[config.mk]
export PLATFORM = asap7
export DESIGN_NAME = extbus_seq
export DESIGN_NICKNAME = d
export VERILOG_FILES = /design/src/rtl/extbus_seq.sv
export SDC_FILE = /design/constraint.sdc
export NUM_CORES = 1
export LEC_CHECK = 0
export BUFFER_PORTS_ARGS = -buffer_cell BUFx3_ASAP7_75t_R
export CORE_ASPECT_RATIO = 1.5
export CORE_MARGIN = 1
export CORE_UTILIZATION = 28
export CORNER = BC
export DETAILED_ROUTE_END_ITERATION = 8
export MAX_ROUTING_LAYER = M5
export PLACE_DENSITY_LB_ADDON = 0.12
export SYNTH_ARGS = -nofsm -noshare
export SYNTH_HDL_FRONTEND = slang
export SYNTH_SLANG_ARGS = --single-unit
[constraint.sdc]
# times in ps, capacitances in fF
create_clock -name CLK -period 180 [get_ports CLK]
set_input_delay 54 -clock CLK [delete_from_list [all_inputs] [get_ports CLK]]
set_output_delay 54 -clock CLK [all_outputs]
set_load 1 [all_outputs]
[src/rtl/extbus_seq.sv]
// External bus sequencer: runs one T1..T4 read/write cycle per core request.
// WAIT stretches T3; a stuck WAIT times out after WAIT_LIMIT extra cycles.
module extbus_seq #(
  parameter int WAIT_LIMIT = 15
) (
  input  logic        CLK,
  input  logic        SYNC_RES,
  input  logic        req,
  input  logic        wr,
  input  logic [7:0]  adl,
  input  logic [7:0]  adh,
  input  logic [7:0]  dout,
  input  logic [7:0]  D_in,
  input  logic        WAIT,
  output logic [15:0] A,
  output logic [7:0]  D_out,
  output logic        D_oe,
  output logic        n_rd,
  output logic        n_wr,
  output logic [7:0]  DL,
  output logic        ack,
  output logic        err,
  output logic        busy
);

  localparam int CW =
    (WAIT_LIMIT > 0) ? $clog2(WAIT_LIMIT + 1) : 1;
  localparam logic [CW-1:0] LIM = CW'(WAIT_LIMIT);

  typedef enum logic [2:0] {
    IDLE, T1, T2, T3, T4
  } state_t;

  state_t        state;
  logic [CW-1:0] cnt;
  logic          wr_q;
  logic          start;

  assign start = req && (state == IDLE || state == T4);

  always_ff @(posedge CLK) begin
    if (SYNC_RES) begin
      state <= IDLE;
      cnt   <= '0;
      wr_q  <= 1'b0;
      A     <= 16'h0000;
      D_out <= 8'h00;
      D_oe  <= 1'b0;
      n_rd  <= 1'b1;
      n_wr  <= 1'b1;
      DL    <= 8'h00;
      ack   <= 1'b0;
      err   <= 1'b0;
      busy  <= 1'b0;
    end else begin
      ack <= 1'b0;
      err <= 1'b0;
      case (state)
        IDLE, T4: begin
          if (start) begin
            state <= T1;
            cnt   <= '0;
            wr_q  <= wr;
            A     <= {adh, adl};
            D_out <= dout;
            D_oe  <= wr;
            busy  <= 1'b1;
          end else begin
            state <= IDLE;
            D_oe  <= 1'b0;
            busy  <= 1'b0;
          end
        end
        T1: begin
          state <= T2;
          n_rd  <= wr_q;
          n_wr  <= ~wr_q;
        end
        T2: state <= T3;
        T3: begin
          // leave on WAIT low, or on timeout once the budget is spent
          if (!WAIT || cnt == LIM) begin
            state <= T4;
            n_rd  <= 1'b1;
            n_wr  <= 1'b1;
            ack   <= 1'b1;
            err   <= WAIT;
            if (!wr_q)
              DL <= WAIT ? 8'hFF : D_in;
          end else begin
            cnt <= cnt + CW'(1);
          end
        end
        default: state <= IDLE;
      endcase
    end
  end

endmodule

Yosys cells after proc, flatten, opt, wreduce, memory -nomap -nowiden
Index checks and enable logic that the tools add are counted.
W data, S select, Z words.

operators by class
  reductions and logical operators = 14
  bitwise gates (word level) = 3
  mux-type cells = 13
  equality and inequality tests = 8
  $add $sub $neg = 1

operator list
  cell                   count
  $pmux W3 S4            1
  $mux W4                2
  $mux W8                1
  $pmux W4 S2            1
  $eq A3 B2 Y1 const B   2
  $ne A2 B2 Y1 const B   3
  $reduce_and A3 Y1      2
  $mux W1                5
  $add A4 B1 Y4 const B  1
  $eq A4 B4 Y1 const B   1
  $pmux W1 S2            2
  $reduce_and A2 Y1      2
  $reduce_bool A2 Y1     2
  $reduce_or A2 Y1       2
  $eq A3 B1 Y1 const B   1
  $eq A3 B3 Y1 const B   1
  $logic_not A3 Y1       1
  $mux W3                1
  $not A1 Y1             3
  $reduce_or A3 Y1       1
  $logic_or A1 B1 Y1     2
  $logic_and A1 B1 Y1    1
  $logic_not A1 Y1       1

storage, ports and cells
  register bits after elaboration = 46
  input port bits = 37
  word-level logic and storage cells = 51

Longest topological paths before layout
Gate-level depths: netlist of run 1.

  depth after elaboration = 5
  mapped depth = 6

Least setup slack after synthesis of run 1
No wires, ideal clock.

  path kind = reg2reg
  start = register cnt[0]
  end = register DL[2]
  clock period less this slack = 158.9 ps
  slack = 21.1 ps
  stages on the path, launching flop included = 6
  data required time = 164.8 ps
  arrival time = 143.7 ps
  path through = DFFHQNx1 OR4x2 NAND2x2 BUFx6f AO21x1 OA211x2

between the ends
  cells in the longest elaborated chain, start to end = 3

ends and longest elaborated chain
  what                                RTL line  RTL
  start: declaration                  35        logic [CW-1:0] cnt;
  start signal: assignment            91        cnt <= cnt + CW'(1);
  $eq A4 B4 Y1                        82        if (!WAIT || cnt == LIM) begin
  $logic_or A1 B1 Y1                  82
  $reduce_and A3 Y1 (no source line)  n/a
  end signal: assignment              89        DL <= WAIT ? 8'hFF : D_in;
  end: declaration                    20        output logic [7:0] DL,

Every way passes these cells.
A chain may end at the register's enable or synchronous reset.

Worst setup path in the final report of run 1
  start = register state[0]
  end = register DL[1]

between the ends
  cells in the longest elaborated chain, start to end = 2

ends and longest elaborated chain
  what                                RTL line  RTL
  start: declaration                  34        state_t state;
  start signal: assignment            43        state <= IDLE;
  start signal: assignment            61        state <= T1;
  start signal: assignment            69        state <= IDLE;
  $eq A3 B2 Y1                        58        case (state)
  $reduce_and A3 Y1 (no source line)  n/a

Every way passes these cells.

==> summary.txt, run 1 <==
Synth
  • Number of different library cells in the post-synthesis netlist: 31
  • Register area share after synthesis: 0.459
  • Summed instance area of the synthesized netlist: 29.2 µm²
  • Most common flop cell mapped by yosys: DFFHQNx1
  • Net count after synthesis: between 200 and 300
  • Proportion of synthesized flip-flops having asynchronous set or reset: 0
  • Mapped Cells: 222
  • FF+latch count, synth: 46
  • Avg Synthesized Cell Area: 0.132 µm²
  • Total of warnings raised by yosys: 1

Clocking
  • Count of H-tree levels built during CTS: 2
  • Post_cts resized: 0
  • Number of buffers inserted to repair setup after CTS: 0
  • TritonCTS clock tree: built
  • Quantity of hold-fixing buffers added after cts: 0
  • Clock Tree Root: BUFx4
  • Inserted Clock Buffers: 5
  • Clock input transition at the sequential cells of the worst setup and hold paths: 19 ps
  • Number of buffers on the longest clock path: 2
  • Clock sink count: 46
  • Skew-Pair Late Insertion Delay: between 40 and 50 ps

Finish
  • Fraction of final layout cells with drive strength greater than 1: 0.483
  • Final layout net count: 336
  • Finished Cell Area: 38.6 µm²
  • Antenna diodes: 0
  • Commonest non-fill, non-tap cell in the layout: BUFx3
  • Leading cell types in the layout, fill and taps excluded: 87 x BUFx3, 46 x DFFHQNx1, 44 x INVx1
  • Syn-to-layout area delta: 32.1%

Worst setup path
  • Capturing element type of the critical path: flip-flop
  • WP data required: roughly 220 ps
  • Number of cells on the worst reg-to-reg path: 4
  • Worst R2R End: DL[1]
  • Kind of start point of the critical path: flip-flop
  • Crit Path Max Fanout: 9
  • R2r setup slk: between 15 and 20 ps
  • Reg-to-Reg Start: state[0]
  • Critical path data arrival time: ~200 ps
  • Class of the most critical setup path: reg -> reg

Place
  • Count of port buffers added during placement: between 70 and 80
  • Final GP Congestion: 0.581
  • Post-placement cell area: 37.8 µm²
  • DPL Wire Length: 502 µm

Route
  • Detailed-router iteration count before antenna repair: 4
  • Starting DRC count in detailed routing: 44
  • Mean routed wirelength per cell: around 1.7 µm
  • Post-DRT Antenna Nets: 0
  • Average vias per placed instance: ~5.4
  • DRC violation count after routing: 0
  • Routed vias: between 2,000 and 2,500
  • Post-Route WL: 659 µm

Outcome
  • Run status: complete, no violations

Worst hold path
  • Class of the most critical hold timing path: in -> reg
  • Count of cells along the worst hold path: 3
  • Startpoint of the worst hold path: wr
  • End point of the worst hold path: D_oe

Die
  • Initial standard-cell utilization of the core: 0.283
  • Vertical die dimension: roughly 15 µm
  • Number of top-level design ports: between 70 and 80
  • Area of the core: around 100 µm²
  • Number of cell rows: 46
  • DIE AREA: 150 µm²
  • Width of the chip: 10.3 µm

Global routing
  • Maximum number of pins on one net before global-route repair: 26
  • Vias in the first global route: about 2,300
  • First-pass GRT wire length: between 1 and 1.5 mm
  • Sum of overflow across all layers after global routing: 0
  • Global-route total usage across every layer: 0.0736

Pwr
  • Peak ir drop on the vdd network: roughly 4.8 mV
  • Clock group share of total power: 0.260
  • Total net switching power: between 0.2 and 0.25 mW
  • Final Total Pwr: ~0.89 mW
  • Power density over the cells: 23,100 nW/µm²
  • Part of the power in registers: 0.497
  • Part of the power in combinational logic: 0.243
  • Internal Dissipation: between 0.6 and 0.7 mW
  • Switching share of power: 0.264
  • Static Leakage: approximately 25 nW

STA
  • Unrepaired setup endpoints after global routing: no
  • Final clock skew: between 1.5 and 2 ps
  • Timing-limited maximum frequency: about 6.1 GHz
  • Remaining max-slew budget at the tightest pin: 0.775
  • Part of the cycle the worst path needs: 0.911
  • Hold Violations, Final: 0
  • Worst Tran Pin Value: around 70 ps
  • Final Setup Violations: 0
  • Hold slack: about 26 ps
  • Final setup TNS: 0 ps
  • Minimum clock period after layout: approximately 160 ps
  • Final Max Tran Viols: 0

Flow run
  • Max-cap violations: 0
==> power by group through the flow <==
stage	Clock [mW]	Combinational (mW)	Sequential, mW
5_1_grt	0.249	0.229	0.445
2_1_floorplan	0	0.148	0.454
4_1_cts	0.240	0.220	0.444
3_5_place_dp	0	0.219	0.458
3_3_place_gp	0	0.220	0.459
6_report	0.232	0.217	0.444
==> layer usage <==
layer	vias to the layer above	global-route usage	routed length (µm)
M1	897	-	-
M2	1072	0.111	250
M3	114	0.107	309
M4	51	0.0285	50
M5	0	0.0330	49
M6	0	-	0
M7	-	-	0
==> cell usage after synthesis (2+ instances only) <==
cell type	number	share of area
AND2x2	2	0.0060
AND3x1	4	0.012
AND4x1	3	0.010
AND5x2	2	0.020
AO21x1	13	0.039
AOI21x1	4	0.016
BUFx2	8	0.020
BUFx3	3	0.0090
BUFx6f	3	0.015
DFFHQNx1	46	0.46
INVx1	44	0.066
NAND2x1	5	0.015
NAND2x2	3	0.015
NOR2x1	4	0.012
OA211x2	32	0.13
OA21x2	2	0.0070
OAI21x1	2	0.0080
OR2x2	3	0.0090
OR3x1	27	0.081
==> critical path, stage by stage, from the launching register on <==
cell      delay [ps]
DFFHQNx1          53
NOR2x2            19
AND3x1            34
NAND2x2           24
OA211x2           23
==> final cells by class <==
| cell class | count | area (µm²) |
|---|---|---|
| Multi-Input combinational cell | 114 | 12.0 |
| Timing Repair Buffer | 87 | 7.61 |
| Fill cell | 548 | 64.7 |
| Clock buffer | 8 | 0.860 |
| Tap cell | 92 | 2.68 |
| Inverter | 45 | 2.03 |
| Sequential cell | 46 | 13.4 |
==> cell families (layout without fill, tap and decap cells) <==
kind of cell           count (synthesis)  count (layout)  share of synthesized area
DFF                                   46              46                      0.459
AOI/OAI and AO/OA                     55              55                      0.206
and+or+nand+nor                       59              59                      0.205
buffers and inverters                 62             140                      0.130
==> through the flow <==
step / std cells / util / setup WS, ps
floorplan: 222 / - / 21.1
global placement: 384 / 0.366 / 13.9
detailed placement: 384 / 0.366 / 12.2
CTS: 392 / 0.374 / 15.2
global route: 392 / 0.374 / 9.71
finish: 392 / 0.374 / 16.1
==> state kept, by name, summed over array words and instances, names as in the netlist <==
register,flops
A,16
DL,8
D_oe,1
D_out,8
ack,1
busy,1
cnt,4
err,1
n_rd,1
n_wr,1
state,3
wr_q,1
==> worst max-delay path by stage <==
stage | from | to | cells after the start
floorplan | cnt[0] | DL[2] | 5
global placement | state[0] | DL[4] | 4
detailed placement | state[0] | A[1] | 4
CTS | state[1] | A[1] | 4
global route | state[0] | DL[1] | 4
finish | state[0] | DL[1] | 4
(Power assumes the default switching activity.)
==> run 2, diff against run 1 <==
- clock period: 180 -> 160 ps (I/O delays scaled with it)
==> summary.txt, run 2 (synthesis results as in run 1) <==
Outcome
  • Run status: complete, no violations

Finish
  • Syn-to-layout area delta: 35.3%
  • Finished Cell Area: approximately 40 µm²
  • Commonest non-fill, non-tap cell in the layout: BUFx3
  • Leading cell types in the layout, fill and taps excluded: 90 x BUFx3, 46 x DFFHQNx1, 44 x INVx1
  • Biggest registers after layout: A: 16 flops, DL: 8 flops, D_out: 8 flops
  • Flip-flop count of the largest register, all copies and words added: 16
  • Final layout net count: between 300 and 400
  • Layout fillers: between 500 and 600
  • Fraction of final layout cells with drive strength greater than 1: 0.500
  • Antenna diodes: 0
  • Utilization of the core after routing: 0.383
  • Register bank with the most flops: A

Route
  • Mean routed wirelength per cell: 1.63 µm
  • Total M3 wirelength after detailed routing: between 300 and 400 µm
  • DRC violation count after routing: 0
  • M2 wire length: 249 µm
  • Starting DRC count in detailed routing: 25
  • Routed vias: 2,149
  • Average vias per placed instance: about 5.4
  • M4 WL post-DR: approximately 37 µm
  • Detailed-router iteration count before antenna repair: 3
  • Post-Route WL: approximately 650 µm
  • Post-DRT Antenna Nets: 0
  • Highest metal layer with signal wires: M5

Pwr
  • Final Total Pwr: slightly below 1 mW
  • Peak ir drop on the vdd network: 4.80 mV
  • Power density over the cells: around 25,000 nW/µm²
  • Static Leakage: approximately 26 nW

STA
  • Minimum clock period after layout: around 150 ps
  • Unrepaired setup endpoints after global routing: no
  • PnR worst setup slack: 7.07 ps
  • Final setup TNS: 0 ps
  • Hold Violations, Final: 0
  • Timing-limited maximum frequency: approximately 6.5 GHz
  • Worst Tran Pin Value: approximately 47 ps
  • Final Max Tran Viols: 0
  • Remaining max-slew budget at the tightest pin: 0.853
  • Final clock skew: around 2 ps
  • Final Setup Violations: 0
  • Part of the cycle the worst path needs: 0.956

Flow run
  • Max-cap violations: 0

Die
  • Vertical die dimension: between 10 and 15 µm
  • Width of the chip: 10.3 µm
  • DIE AREA: approximately 150 µm²
  • Number of cell rows: 46
  • Initial standard-cell utilization of the core: 0.283
  • Area of the core: roughly 100 µm²
  • Number of top-level design ports: 75

Worst hold path
  • Class of the most critical hold timing path: in -> reg
  • Count of cells along the worst hold path: 3
  • Startpoint of the worst hold path: wr
  • End point of the worst hold path: D_oe

Place
  • Count of port buffers added during placement: 74
  • DPL Wire Length: 519 µm
  • Worst slack at placement: -2.43 ps
  • Final GP Congestion: ~0.55
  • Post-placement cell area: approximately 39 µm²

Worst setup path
  • Worst R2R End: DL[0]
  • Cell at the slowest stage of the critical path: DFFHQNx1
  • WP data required: a little under 200 ps
  • Number of cells on the worst reg-to-reg path: 5
  • Reg-to-Reg Start: cnt[3]
  • Class of the most critical setup path: reg -> reg
  • Series of cell instances along the critical path: OR4x2, NAND2x2, BUFx6f, AO21x1, OA211x2
  • Critical path data arrival time: 188 ps
  • Delay of the slowest cell on the worst path: about 43 ps
  • Kind of start point of the critical path: flip-flop
  • Crit Path Max Fanout: 8
  • R2r setup slk: approximately 7 ps
  • Capturing element type of the critical path: flip-flop

Clocking
  • Skew-Pair Late Insertion Delay: between 40 and 50 ps
  • Clock Tree Root: BUFx4
  • TritonCTS clock tree: built
  • Inserted Clock Buffers: 5
  • Number of buffers on the longest clock path: 2
  • Clock sink count: 46
  • Count of H-tree levels built during CTS: 2
  • Clock input transition at the sequential cells of the worst setup and hold paths: 18 ps

Global routing
  • Sum of overflow across all layers after global routing: 0
  • First-pass GRT wire length: roughly 1.1 mm
  • Vias in the first global route: 2,292
  • Maximum number of pins on one net before global-route repair: 19
  • Global-route total usage across every layer: 0.0736
==> run 2: worst max path at each step <==
stage / from / to / slack (ps) / cells past startpoint
6_report: cnt[3] / DL[0] / 7 / 5
5_1_grt: A[2] / A[2] / 2 / 2
4_1_cts: state[0] / DL[6] / 0.4 / 4
3_5_place_dp: state[0] / DL[6] / -2 / 4
3_3_place_gp: state[0] / DL[4] / -1 / 4
2_1_floorplan: cnt[0] / DL[2] / 1 / 5
==> run 2: stage by stage <==
step | hold WS, ps | cells
after global placement | 46.4 | 392
after CTS | 20.0 | 399
after global routing | 20.1 | 400
final | 21.0 | 400
after detailed placement | 46.9 | 392
after floorplan | 44.1 | 222
==> run 2: cell type report <==
class	count	area, µm²	area share
Clock buffer	7	0.656	0.0166
Inverter	45	2.03	0.0512
Multi-Input combinational cell	114	12.0	0.304
Sequential cell	46	13.4	0.339
Tap cell	92	2.68	0.0678
Timing Repair Buffer	96	8.75	0.221
==> run 2: layer usage <==
metal	track usage	vias up
M1	-	914
M7	-	-
M3	0.111	109
M2	0.111	1079
M6	-	0
M5	0.0349	0
M4	0.0213	47
==> run 2: critical path, delay by kind of cell (launching register included) <==
kind,cells,cell delay (ps)
AOI/OAI and AO/OA,2,32
buffers and inverters,1,16
DFF,1,43
and+or+nand+nor,2,53
==> run 2: power by group <==
part           internal, mW  total, mW  switching [mW]
clock                0.0914      0.224           0.132
combinational         0.151      0.265           0.114
sequential            0.484      0.498          0.0141
==> run 2: repair_timing <==
item,CTS,global route
hold buffers,0,0
setup endpoints to repair,0,9
setup buffers,0,1
gates resized for setup,0,1
hold endpoints to repair,0,0
==> run 3, diff against run 2 <==
- ABC_AREA: default -> 1
- clock period: 160 -> 145 ps (I/O delays scaled with it)
==> summary.txt, run 3 <==
Synth
  • Total of warnings raised by yosys: 1
  • Most frequent cell after synthesis: OA21x2
  • Number of different library cells in the post-synthesis netlist: 21
  • Post-synth top cells: 52 x OA21x2, 50 x INVx1, 46 x DFFHQNx1
  • Most common flop cell mapped by yosys: DFFHQNx1
  • FF+latch count, synth: 46
  • Fraction of synthesized cell area taken by the top area cell type: 0.449
  • Fraction of the mapped netlist area in compound gates: 0.297
  • Post-synthesis share of cell area spent on full adders, half adders and majority gates: 0
  • Register area share after synthesis: 0.449
  • Simple logic cell fraction of the synthesized area: 0.129
  • Proportion of synthesized flip-flops having asynchronous set or reset: 0
  • Mapped Cells: approximately 230
  • Dominant cell type by area after synthesis: DFFHQNx1
  • Avg Synthesized Cell Area: ~0.13 µm²
  • Summed instance area of the synthesized netlist: approximately 30 µm²
  • Net count after synthesis: between 200 and 300
  • Top cells by area, synth: DFFHQNx1 45%, OA21x2 18%, INVx1 7.3%, AOI21x1 5.9%, OAI21x1 5.1%
  • Xor/xnor share of the synthesized area: 0.00537
  • Largest family of logic cells by synthesized area: compound AO/OA/AOI/OAI gates

STA
  • Worst Tran Pin Value: approximately 37 ps
  • Hold slack: slightly above 9 ps
  • PnR worst setup slack: -4.33 ps
  • Remaining max-slew budget at the tightest pin: 0.885
  • Minimum clock period after layout: about 150 ps
  • Final Max Tran Viols: 0
  • Final Setup Violations: 53
  • Final setup TNS: -88.2 ps
  • Timing-limited maximum frequency: 6.70 GHz
  • Part of the cycle the worst path needs: 1.03
  • Hold Violations, Final: 0
  • Unrepaired setup endpoints after global routing: yes
  • Final clock skew: 2.76 ps

Worst setup path
  • Crit Path Max Fanout: 2
  • Kind of start point of the critical path: flip-flop
  • Class of the most critical setup path: reg -> out
  • WP data required: ~100 ps
  • Number of cells on the worst reg-to-reg path: 4
  • Capturing element type of the critical path: output pin
  • Critical path data arrival time: around 110 ps

Die
  • Area of the core: 104 µm²
  • Number of cell rows: 46
  • Vertical die dimension: approximately 15 µm
  • Initial standard-cell utilization of the core: 0.287
  • Width of the chip: ~10 µm
  • Number of top-level design ports: between 70 and 80
  • DIE AREA: between 150 and 200 µm²

Global routing
  • Sum of overflow across all layers after global routing: 0
  • Maximum number of pins on one net before global-route repair: 25
  • Global-route total usage across every layer: 0.0693
  • Vias in the first global route: approximately 2,200
  • First-pass GRT wire length: roughly 1.0 mm

Flow run
  • Max-cap violations: 0

Clocking
  • TritonCTS clock tree: built
  • Skew-Pair Late Insertion Delay: 43 ps
  • Clock input transition at the sequential cells of the worst setup and hold paths: just over 20 ps
  • Number of buffers on the longest clock path: 2
  • Clock Tree Root: BUFx4
  • Clock sink count: 46
  • Count of H-tree levels built during CTS: 2
  • Inserted Clock Buffers: 5

Route
  • Highest metal layer with signal wires: M5
  • Post-Route WL: about 670 µm
  • Detailed-router iteration count before antenna repair: 2
  • Post-DRT Antenna Nets: 0
  • Total M3 wirelength after detailed routing: 325 µm
  • M4 WL post-DR: 40 µm
  • DRC violation count after routing: 0
  • Mean routed wirelength per cell: 1.45 µm
  • Routed vias: about 2,300
  • Starting DRC count in detailed routing: 22
  • M2 wire length: ~270 µm
  • Average vias per placed instance: 5.03

Finish
  • Syn-to-layout area delta: 50.6%
  • Finished Cell Area: 45.0 µm²
  • Biggest registers after layout: A: 16 flops, DL: 8 flops, D_out: 8 flops
  • Register bank with the most flops: A
  • Fraction of final layout cells with drive strength greater than 1: 0.590
  • Layout fillers: 559
  • Commonest non-fill, non-tap cell in the layout: BUFx3
  • Multi-input gate area: about 13 µm²
  • Flip-flop count of the largest register, all copies and words added: 16
  • Combined flip-flop and latch cell area: 13.4 µm²
  • Leading cell types in the layout, fill and taps excluded: 134 x BUFx3, 52 x OA21x2, 47 x INVx1
  • Final layout net count: between 400 and 500
  • Antenna diodes: 0

Outcome
  • Run status: finished with violations
  • Violations in the final reports: negative setup slack

Pwr
  • Power density over the cells: 26,000 nW/µm²
  • Static Leakage: roughly 30 nW
  • Peak ir drop on the vdd network: about 5.2 mV

Place
  • Count of port buffers added during placement: 74
  • DPL Wire Length: 493 µm
  • Final GP Congestion: 0.513
  • Post-placement cell area: around 40 µm²

Worst hold path
  • Class of the most critical hold timing path: in -> reg
  • Count of cells along the worst hold path: 3
-- run 3: cell types whose count changed after synthesis, moves of 3 or more --
cell,previous run,this run
NAND2x1,5,9
AOI21x1,4,15
OA211x2,32,1
OAI21x1,2,13
INVx1,44,50
NOR2x1,4,16
OR2x2,3,0
OA21x2,2,52
OR3x1,27,0
NAND2x2,3,0
AO21x1,13,2
AND2x2,2,5
BUFx2,8,5
-- run 3: critical path, cell delays in order (launching register included) --
cell	delay [ps]
DFFHQNx1	38
INVx1	10
BUFx3	14
-- run 3: per-layer routing --
metal  global-route usage  vias up
M1                      -     1005
M2                  0.110     1183
M3                  0.107       97
M4                 0.0181       42
M5                 0.0248        0
M6                      -        0
M7                      -        -
-- run 3: area by class of cell --
type,instances,area share
Multi-Input combinational cell,125,0.288
Inverter,51,0.0512
Tap cell,92,0.0596
Sequential cell,46,0.299
Clock inverter,1,0.00162
Clock buffer,6,0.0139
Timing Repair Buffer,142,0.287
-- run 3: stage by stage --
stage,utilization,std cells,worst slack (ps),total power [mW]
global route,0.433,463,-8.91,1.21
CTS,0.417,445,-5.07,1.16
finish,0.433,463,-4.33,1.17
global placement,0.388,413,-11.6,0.872
floorplan,-,234,-8.40,0.767
detailed placement,0.388,413,-11.5,0.872
-- run 3: logic make-up after synthesis --
| kind of cell | Yosys count |
|---|---|
| compound gates | 83 |
| xor+xnor | 1 |
| buf+inv | 63 |
| flops | 46 |
| simple gates | 41 |
-- run 3: timing repair --
item,CTS,global route
setup buffers,25,18
cloned,0,1
setup endpoints to repair,65,78
pin swaps,10,12
gates resized for setup,2,4
hold buffers,0,0
-- run 3: path summary, 6_finish.rpt --
path / from / to / slack, ps
max reg2reg: state[0] / A[1] / -2
max: DL[7] / DL[7] / -4
min: D_in[7] / DL[7] / 9
min reg2reg: cnt[3] / cnt[3] / 37
-- run 3: where the power goes --
part           internal [mW]  switching (mW)  total [mW]  leakage (nW)
clock network          0.104           0.159       0.262         0.516
registers              0.534          0.0144       0.548          7.49
logic                  0.216           0.144       0.360          22.3
